`config.mk`:
```
export PLATFORM = asap7
export DESIGN_NAME = gain_stage_flat
export DESIGN_NICKNAME = d
export VERILOG_FILES = /design/src/rtl/cell_pkg.sv /design/src/rtl/gain_stage_if.sv /design/src/rtl/gain_stage_sat_clip.sv /design/src/rtl/gain_stage.sv /design/src/flat_wrapper.sv
export SDC_FILE = /design/constraint.sdc
export NUM_CORES = 2
export LEC_CHECK = 0
export BUFFER_PORTS_ARGS = -buffer_cell BUFx2_ASAP7_75t_R
export CAP_MARGIN = 30
export CORE_UTILIZATION = 45
export CORNER = WC
export CTS_CLUSTER_DIAMETER = 10
export DETAILED_ROUTE_END_ITERATION = 16
export MAX_ROUTING_LAYER = M5
export PLACE_DENSITY = 0.62
export SLEW_MARGIN = 30
export SYNTH_ARGS = -nofsm -noshare
export SYNTH_HDL_FRONTEND = slang
export SYNTH_SLANG_ARGS = --single-unit
```
`constraint.sdc`:
```
# times in ps, capacitances in fF
create_clock -name clk -period 3840 [get_ports clk]
set_clock_uncertainty 20 [all_clocks]
set_input_delay 768 -clock clk [delete_from_list [all_inputs] [get_ports clk]]
set_output_delay 768 -clock clk [all_outputs]
set_load 10 [all_outputs]
```
`src/rtl/cell_pkg.sv`:
```
// -----------------------------------------------------------------------------
// cell_pkg
// Shared definitions for the controller cell chain (derivative, integrator,
// proportional, gain and summing cells).
//   - default data / coefficient / fraction widths
//   - signed saturation limits for an arbitrary width
//   - sample_t: value + valid pair used on links between cells
// No ports (package).
// -----------------------------------------------------------------------------
package cell_pkg;

   localparam int CELL_DATA_W = 32;
   localparam int CELL_COEF_W = 16;
   localparam int CELL_FRAC   = 8;

   // Largest representable value of a w-bit two's-complement number (w <= 64).
   function automatic logic signed [63:0] sat_max_f(input int w);
      return (64'sd1 <<< (w - 1)) - 64'sd1;
   endfunction

   // Smallest representable value of a w-bit two's-complement number (w <= 64).
   function automatic logic signed [63:0] sat_min_f(input int w);
      return -(64'sd1 <<< (w - 1));
   endfunction

   // One sample on a cell-to-cell link at the default data width.
   typedef struct packed {
      logic                          valid;
      logic signed [CELL_DATA_W-1:0] value;
   } sample_t;

endpackage

```
`src/rtl/gain_stage_if.sv`:
```
// -----------------------------------------------------------------------------
// gain_stage_if
// Sample / coefficient bus of the gain stage.
//   data_in, data_en        : incoming sample and its valid strobe
//   coef_in, coef_wr        : coefficient write into the shadow register
//   coef_pending            : shadow written, not yet applied
//   data_out, data_en_out   : scaled, saturated result and its valid pulse
//   sat_out                 : result was clipped (qualified by data_en_out)
// Handshake: valid-only, no ready. A strobe (data_en, coef_wr, data_en_out)
// is one transfer per clock in which it is sampled high; the receiver must
// always accept, there is no back-pressure and no stall.
// Modports: master = sample/coefficient source, slave = gain stage.
// -----------------------------------------------------------------------------
interface gain_stage_if #(
   parameter int MSB    = 31,
   parameter int COEF_W = 16
);

   logic signed [MSB:0]      data_in;
   logic                     data_en;
   logic signed [COEF_W-1:0] coef_in;
   logic                     coef_wr;
   logic                     coef_pending;
   logic signed [MSB:0]      data_out;
   logic                     data_en_out;
   logic                     sat_out;

   modport master (
      output data_in, data_en, coef_in, coef_wr,
      input  coef_pending, data_out, data_en_out, sat_out
   );

   modport slave (
      input  data_in, data_en, coef_in, coef_wr,
      output coef_pending, data_out, data_en_out, sat_out
   );

endinterface

```
`src/rtl/gain_stage_sat_clip.sv`:
```
// -----------------------------------------------------------------------------
// sat_clip
// Combinational signed clip from IN_W bits down to OUT_W bits (IN_W > OUT_W).
// Ports:
//   i_val  in  IN_W   signed value to clip
//   o_val  out OUT_W  value clamped to [-2^(OUT_W-1), 2^(OUT_W-1)-1]
//   o_sat  out 1      high when clamping changed the value
// Reusable by any cell that narrows a wide intermediate result.
// -----------------------------------------------------------------------------
module sat_clip
   import cell_pkg::*;
#(
   parameter int IN_W  = 48,
   parameter int OUT_W = 32
) (
   input  logic signed [IN_W-1:0]  i_val,
   output logic signed [OUT_W-1:0] o_val,
   output logic                    o_sat
);

   localparam logic signed [OUT_W-1:0] MAX_V = OUT_W'(sat_max_f(OUT_W));
   localparam logic signed [OUT_W-1:0] MIN_V = OUT_W'(sat_min_f(OUT_W));

   // The value fits when every bit from the output sign bit upward is a copy
   // of the input sign bit.
   logic [IN_W-OUT_W:0] w_top;
   logic                w_fits;

   assign w_top  = i_val[IN_W-1:OUT_W-1];
   assign w_fits = (&w_top) | ~(|w_top);

   always_comb begin
      o_sat = 1'b0;
      o_val = i_val[OUT_W-1:0];
      if (!w_fits) begin
         o_sat = 1'b1;
         o_val = i_val[IN_W-1] ? MIN_V : MAX_V;
      end
   end

endmodule

```
`src/rtl/gain_stage.sv`:
```
// -----------------------------------------------------------------------------
// gain_stage
// Pipelined signed gain: data_out = sat(data_in * coef >>> FRAC).
// Three register stages: S1 multiply, S2 (round +) shift, S3 clip.
// A sample accepted on edge N is presented with data_en_out after edge N+2,
// i.e. it is sampled high on edge N+3.
// Ports:
//   clk  in  clock
//   rst  in  asynchronous, active-high reset
//   bus  slave modport of gain_stage_if (sample in, coefficient write,
//        result out, saturation flag, coefficient pending)
// Build option: GAIN_STAGE_ROUND_EN adds 2^(FRAC-1) before the shift
// (round half toward +inf); without it the shift truncates toward -inf.
// Coefficient update: coef_wr loads a shadow register. The clock after any
// accepted sample, a pending shadow becomes the active coefficient; the
// sample accepted in that same clock already sees the new value.
// -----------------------------------------------------------------------------
module gain_stage
   import cell_pkg::*;
#(
   parameter int MSB        = CELL_DATA_W - 1,
   parameter int COEF_W     = CELL_COEF_W,
   parameter int FRAC       = CELL_FRAC,
   parameter int RESET_COEF = 1 << FRAC
) (
   input  logic   clk,
   input  logic   rst,
   gain_stage_if.slave bus
);

   localparam int W  = MSB + 1;
   localparam int PW = W + COEF_W;   // full product width
   localparam int EW = PW + 1;       // headroom for the rounding add

`ifdef GAIN_STAGE_ROUND_EN
   localparam logic signed [EW-1:0] RND_ADD =
      (FRAC > 0) ? (EW'(1) << ((FRAC > 0) ? (FRAC - 1) : 0)) : '0;
`else
   localparam logic signed [EW-1:0] RND_ADD = '0;
`endif

   // ---------------- coefficient registers ----------------
   logic signed [COEF_W-1:0] r_coef_active;
   logic signed [COEF_W-1:0] r_coef_shadow;
   logic                     r_coef_pending;
   logic                     r_acc_d;       // a sample was accepted last clock
   logic                     w_xfer;
   logic signed [COEF_W-1:0] w_coef_eff;

   // Transfer happens in the clock after an acceptance; the sample arriving in
   // that clock must already use the new value, hence the bypass mux.
   assign w_xfer     = r_coef_pending & r_acc_d;
   assign w_coef_eff = w_xfer ? r_coef_shadow : r_coef_active;

   always_ff @(posedge clk or posedge rst) begin
      if (rst) begin
         r_coef_active  <= COEF_W'(RESET_COEF);
         r_coef_shadow  <= '0;
         r_coef_pending <= 1'b0;
         r_acc_d        <= 1'b0;
      end else begin
         r_acc_d <= bus.data_en;
         if (w_xfer) begin
            r_coef_active <= r_coef_shadow;
         end
         // A write coinciding with a transfer reloads the shadow after the old
         // shadow has moved, so pending stays set.
         if (bus.coef_wr) begin
            r_coef_shadow  <= bus.coef_in;
            r_coef_pending <= 1'b1;
         end else if (w_xfer) begin
            r_coef_pending <= 1'b0;
         end
      end
   end

   // ---------------- S1: multiply ----------------
   logic signed [PW-1:0] w_din_x;
   logic signed [PW-1:0] w_coef_x;
   logic signed [PW-1:0] w_prod;
   logic signed [PW-1:0] r_s1_prod;
   logic                 r_s1_valid;

   assign w_din_x  = {{COEF_W{bus.data_in[MSB]}}, bus.data_in};
   assign w_coef_x = {{W{w_coef_eff[COEF_W-1]}}, w_coef_eff};
   assign w_prod   = w_din_x * w_coef_x;

   always_ff @(posedge clk or posedge rst) begin
      if (rst) begin
         r_s1_valid <= 1'b0;
         r_s1_prod  <= '0;
      end else begin
         r_s1_valid <= bus.data_en;
         if (bus.data_en) begin
            r_s1_prod <= w_prod;
         end
      end
   end

   // ---------------- S2: round / shift ----------------
   logic signed [EW-1:0] w_s2_ext;
   logic signed [EW-1:0] w_s2_sum;
   logic signed [EW-1:0] w_s2_shift;
   logic signed [EW-1:0] r_s2_val;
   logic                 r_s2_valid;

   assign w_s2_ext   = {r_s1_prod[PW-1], r_s1_prod};
   assign w_s2_sum   = w_s2_ext + RND_ADD;
   assign w_s2_shift = w_s2_sum >>> FRAC;

   always_ff @(posedge clk or posedge rst) begin
      if (rst) begin
         r_s2_valid <= 1'b0;
         r_s2_val   <= '0;
      end else begin
         r_s2_valid <= r_s1_valid;
         if (r_s1_valid) begin
            r_s2_val <= w_s2_shift;
         end
      end
   end

   // ---------------- S3: clip ----------------
   logic signed [W-1:0] w_clip_val;
   logic                w_clip_sat;
   logic signed [W-1:0] r_data_out;
   logic                r_sat_out;
   logic                r_s3_valid;

   sat_clip #(
      .IN_W  (EW),
      .OUT_W (W)
   ) u_sat_clip (
      .i_val (r_s2_val),
      .o_val (w_clip_val),
      .o_sat (w_clip_sat)
   );

   // data_out / sat_out hold their last result while no sample completes.
   always_ff @(posedge clk or posedge rst) begin
      if (rst) begin
         r_s3_valid <= 1'b0;
         r_data_out <= '0;
         r_sat_out  <= 1'b0;
      end else begin
         r_s3_valid <= r_s2_valid;
         if (r_s2_valid) begin
            r_data_out <= w_clip_val;
            r_sat_out  <= w_clip_sat;
         end
      end
   end

   assign bus.data_out     = r_data_out;
   assign bus.sat_out      = r_sat_out;
   assign bus.data_en_out  = r_s3_valid;
   assign bus.coef_pending = r_coef_pending;

endmodule
```
`src/flat_wrapper.sv`:
```
// flat-port wrapper written by rule: the top's interface ports become plain ports
module gain_stage_flat import cell_pkg::*;
#(
   parameter int MSB        = CELL_DATA_W - 1,
   parameter int COEF_W     = CELL_COEF_W,
   parameter int FRAC       = CELL_FRAC,
   parameter int RESET_COEF = 1 << FRAC
)
  (clk, rst, bus_data_in, bus_data_en, bus_coef_in, bus_coef_wr, bus_coef_pending, bus_data_out, bus_data_en_out, bus_sat_out);
  gain_stage_if #(.MSB(MSB), .COEF_W(COEF_W)) bus_i ();
  input  logic clk;
  input  logic rst;
  input wire logic [$bits(bus_i.data_in)-1:0] bus_data_in;
  input wire logic [$bits(bus_i.data_en)-1:0] bus_data_en;
  input wire logic [$bits(bus_i.coef_in)-1:0] bus_coef_in;
  input wire logic [$bits(bus_i.coef_wr)-1:0] bus_coef_wr;
  output wire logic [$bits(bus_i.coef_pending)-1:0] bus_coef_pending;
  output wire logic [$bits(bus_i.data_out)-1:0] bus_data_out;
  output wire logic [$bits(bus_i.data_en_out)-1:0] bus_data_en_out;
  output wire logic [$bits(bus_i.sat_out)-1:0] bus_sat_out;
  assign bus_i.data_in = bus_data_in;
  assign bus_i.data_en = bus_data_en;
  assign bus_i.coef_in = bus_coef_in;
  assign bus_i.coef_wr = bus_coef_wr;
  assign bus_coef_pending = bus_i.coef_pending;
  assign bus_data_out = bus_i.data_out;
  assign bus_data_en_out = bus_i.data_en_out;
  assign bus_sat_out = bus_i.sat_out;
  gain_stage #(.MSB(MSB), .COEF_W(COEF_W), .FRAC(FRAC), .RESET_COEF(RESET_COEF)) u_core (.clk(clk), .rst(rst), .bus(bus_i));
endmodule
```
==> impl_metrics.py <==
metrics = {
    "placement": {
        "gp_congestion": 0.648,
        "hpwl_um": 5840,
        "port_buffers": 86,
    },
    "synthesis": {
        "syn_area_sq_um": 354,
        "async_reset_ff_share_pct": 100,
        "netlist_top_cells_count": "INVx1, AND2x2, FAx1, BUFx2, DFFASRHQNx1",
        "yosys.area.top_type": "FAx1",
        "synth_area_leaders": "FAx1, DFFASRHQNx1, AND2x2, INVx1, OA21x2",
        "yosys.cell_count.top_type": "INVx1",
        "ys.flop_type": "DFFASRHQNx1",
        "yosys_warnings": 1,
        "syn_avg_cell_area_sq_um": 0.114,
        "yosysSeqAreaShare_pct": 16.0,
        "synthDistinctLibCells": 42,
        "syn_inst": 3095,
        "ys_seq_elements": 149,
        "synth_top_area_share_pct": 26.2,
    },
    "critical_path": {
        "path_buf_inv": 3,
        "required_ps": 3897,
        "arrival_ps": 2103,
        "critPathMaxFanout": 17,
        "cp_slowest_cell": "FAx1",
        "rrSetupSlack_ps": 2013,
        "critPathLaunchType": "primary input",
        "crit_chain": "BUFx2 > NAND2x1 > FAx1 > FAx1 > INVx1 > FAx1 > XOR2x2 > FAx1 > INVx1 > FAx1 > MAJx2 > MAJx2 > MAJx2 > MAJx2 > MAJx2 > OA21x2 > OA211x2 > OA211x2 > OA21x2 > OAI21x1 > AND4x1 > OR5x1 > AND3x2",
        "critPathMaxStageDelay_ps": 126,
        "end_kind": "flop",
        "crit_family": "adder cells",
        "path_class": "primary input to flop",
    },
    "cells_and_area": {
        "layout.nets": 3735,
        "drive_gt1_share_pct": 35.0,
        "final.fill_count": 4276,
        "n_antenna_cell": 0,
        "syn2layout_area_growth_pct": 6.18,
    },
    "clocking": {
        "cts-root-buf": "BUFx8",
        "clock_path_buffers": 2,
        "cts_setup_buffers": 0,
        "post_cts_resized": 0,
        "clk_transition_reported_paths_ps": 21,
        "cts_buffers": 17,
        "worstSkewPairLatency_ps": 121,
        "cts_num_sinks": 149,
        "cts_tree": "built",
        "htreeDepth": 4,
        "ctsHoldBuffers": 0,
    },
    "drt": {
        "drcViolationCount": 0,
        "wl_um": 6890,
        "via_per_inst": 6.49,
        "drtIter0Drc": 543,
        "ant_nets": 0,
        "wl_per_cell_um": 1.97,
        "routed-via-count": 22700,
        "first_pass_iters": 4,
    },
    "sta": {
        "rsz0062_at_grt": "no",
        "maxSlewViolCount": 0,
        "fin_crit_ps": 2046,
        "setup_violations": 0,
        "slew_headroom_pct": 33.0,
        "post-route-period-util_pct": 53.3,
        "hold_viol_final": 0,
        "setup-tns-final_ps": 0,
        "worst_pin_slew_ps": 214,
        "max_freq_mhz": 489,
    },
    "die": {
        "rows": 103,
        "die_area_sq_um": 902,
        "core_area_sq_um": 778,
        "die_width_um": 30.0,
        "start_util_pct": 45.5,
        "chipHeight_um": 30.0,
        "ios": 87,
    },
    "job": {
        "drv_cap": 0,
    },
    "global_routing": {
        "grt_max_degree": 49,
        "grt_usage_pct": 12.7,
        "gr-total-overflow": 0,
        "grt_pass1_wl_um": 11400,
        "grt_pass1_vias": 21600,
    },
    "hold_path": {
        "hp-class": "flop to flop",
    },
    "run_status": {
        "status": "completed",
    },
}
per-stage QoR:
| step | utilization [%] | instance area, sq um | cells | setup slack [ps] | hold slack (ps) |
|---|---|---|---|---|---|
| 4_1_cts | 48.1 | 374 | 3487 | 1801 | 47.5 |
| 3_3_place_gp | 46.7 | 364 | 3446 | 1701 | 61.9 |
| 6_report | 48.3 | 375 | 3500 | 1794 | 52.1 |
| 3_5_place_dp | 46.9 | 365 | 3455 | 1683 | 63.1 |
| 2_1_floorplan | - | 360 | 3243 | 1752 | 56.7 |
| 5_1_grt | 48.3 | 375 | 3500 | 1741 | 56.2 |
routing by layer:
metal / GRT usage, % / vias to the layer above / wire length [um]
M1: - / 8097 / -
M2: 25.1 / 13500 / 2830
M3: 19.2 / 1042 / 3390
M4: 1.79 / 79 / 550
M5: 1.52 / 0 / 119
M6: - / 0 / 0
M7: - / - / 0
logic make-up (layout without fill, tap and decap cells):
kind of cell,Yosys count,after routing,share of synthesized area [%]
simple gates,886,886,22.2
xor+xnor,168,168,7.66
flops,149,149,16.0
compound gates,348,348,11.2
other cells,1,149,0.0124
fa+ha+maj,526,526,28.9
buf+inv,1017,1016,14.1
layout by cell type, fill, tap and decap left out, drive strengths merged:
master	n
AND2	515
AND3	57
AND4	11
AND5	4
AO21	30
AO211	5
AO22	2
AO221	5
AO31	1
AO32	2
AOI21	77
AOI211	10
AOI22	3
BUF	153
CKINVDC	10
DFFASRHQN	149
FA	454
INV	853
MAJ	72
NAND2	132
NAND3	3
NOR2	87
NOR3	1
OA21	141
OA211	13
OA22	3
OA31	2
OAI21	54
OR2	48
OR3	17
OR4	9
OR5	2
TIEHI	149
XNOR2	95
XOR2	73
worst register-to-register path: cells and delay by family, from the launching register on:
family,cells,stage delay (ps)
buffers and inverters,8,432
adder cells (fa/ha/maj),8,570
flip-flops,1,170
AND/OR/NAND/NOR,6,311
AO/OA/AOI/OAI,6,288
registers in the layout, indices dropped and copies added, names as in the netlist:
register / flops
u_core.r_s1_prod: 40
u_core.r_s2_val: 40
u_core.bus.data_out: 32
u_core.r_coef_active: 16
u_core.r_coef_shadow: 16
u_core.bus.coef_pending: 1
u_core.bus.data_en_out: 1
u_core.bus.sat_out: 1
u_core.r_acc_d: 1
u_core.r_s2_valid: 1
path summary, 6_finish.rpt:
kind / from / endpoint / cells after the start
worst min register to register: u_core.r_s1_prod[19]$_DFFE_PP0P_ / u_core.r_s2_val[11]$_DFFE_PP0P_ / 1
worst max-delay path: bus_data_in[7] / u_core.r_s1_prod[45]$_DFFE_PP0P_ / 23
worst max register to register: u_core.r_acc_d$_DFF_PP0_ / u_core.r_s1_prod[45]$_DFFE_PP0P_ / 28
max in group asynchronous: rst / u_core.r_coef_active[8]$_DFF_PP1_ / 5
worst min-delay path: u_core.r_s1_prod[19]$_DFFE_PP0P_ / u_core.r_s2_val[11]$_DFFE_PP0P_ / 1
min in group asynchronous: rst / u_core.bus.data_out[20]$_DFFE_PP0P_ / 2
layout make-up:
cell class / instances / area, sq um / share of cell area [%]
Clock inverter: 15 / 4.01 / 1.07
Sequential cell: 149 / 56.5 / 15.0
Timing Repair Buffer: 136 / 11.0 / 2.92
Clock buffer: 17 / 5.31 / 1.41
Multi-Input combinational cell: 1928 / 247 / 65.9
Tap cell: 258 / 7.52 / 2.00
Tie cell: 149 / 6.52 / 1.74
Inverter: 848 / 37.2 / 9.92
Power is not shown: default switching activity piles up to over one toggle a cycle in this logic, so the estimate is an artifact.
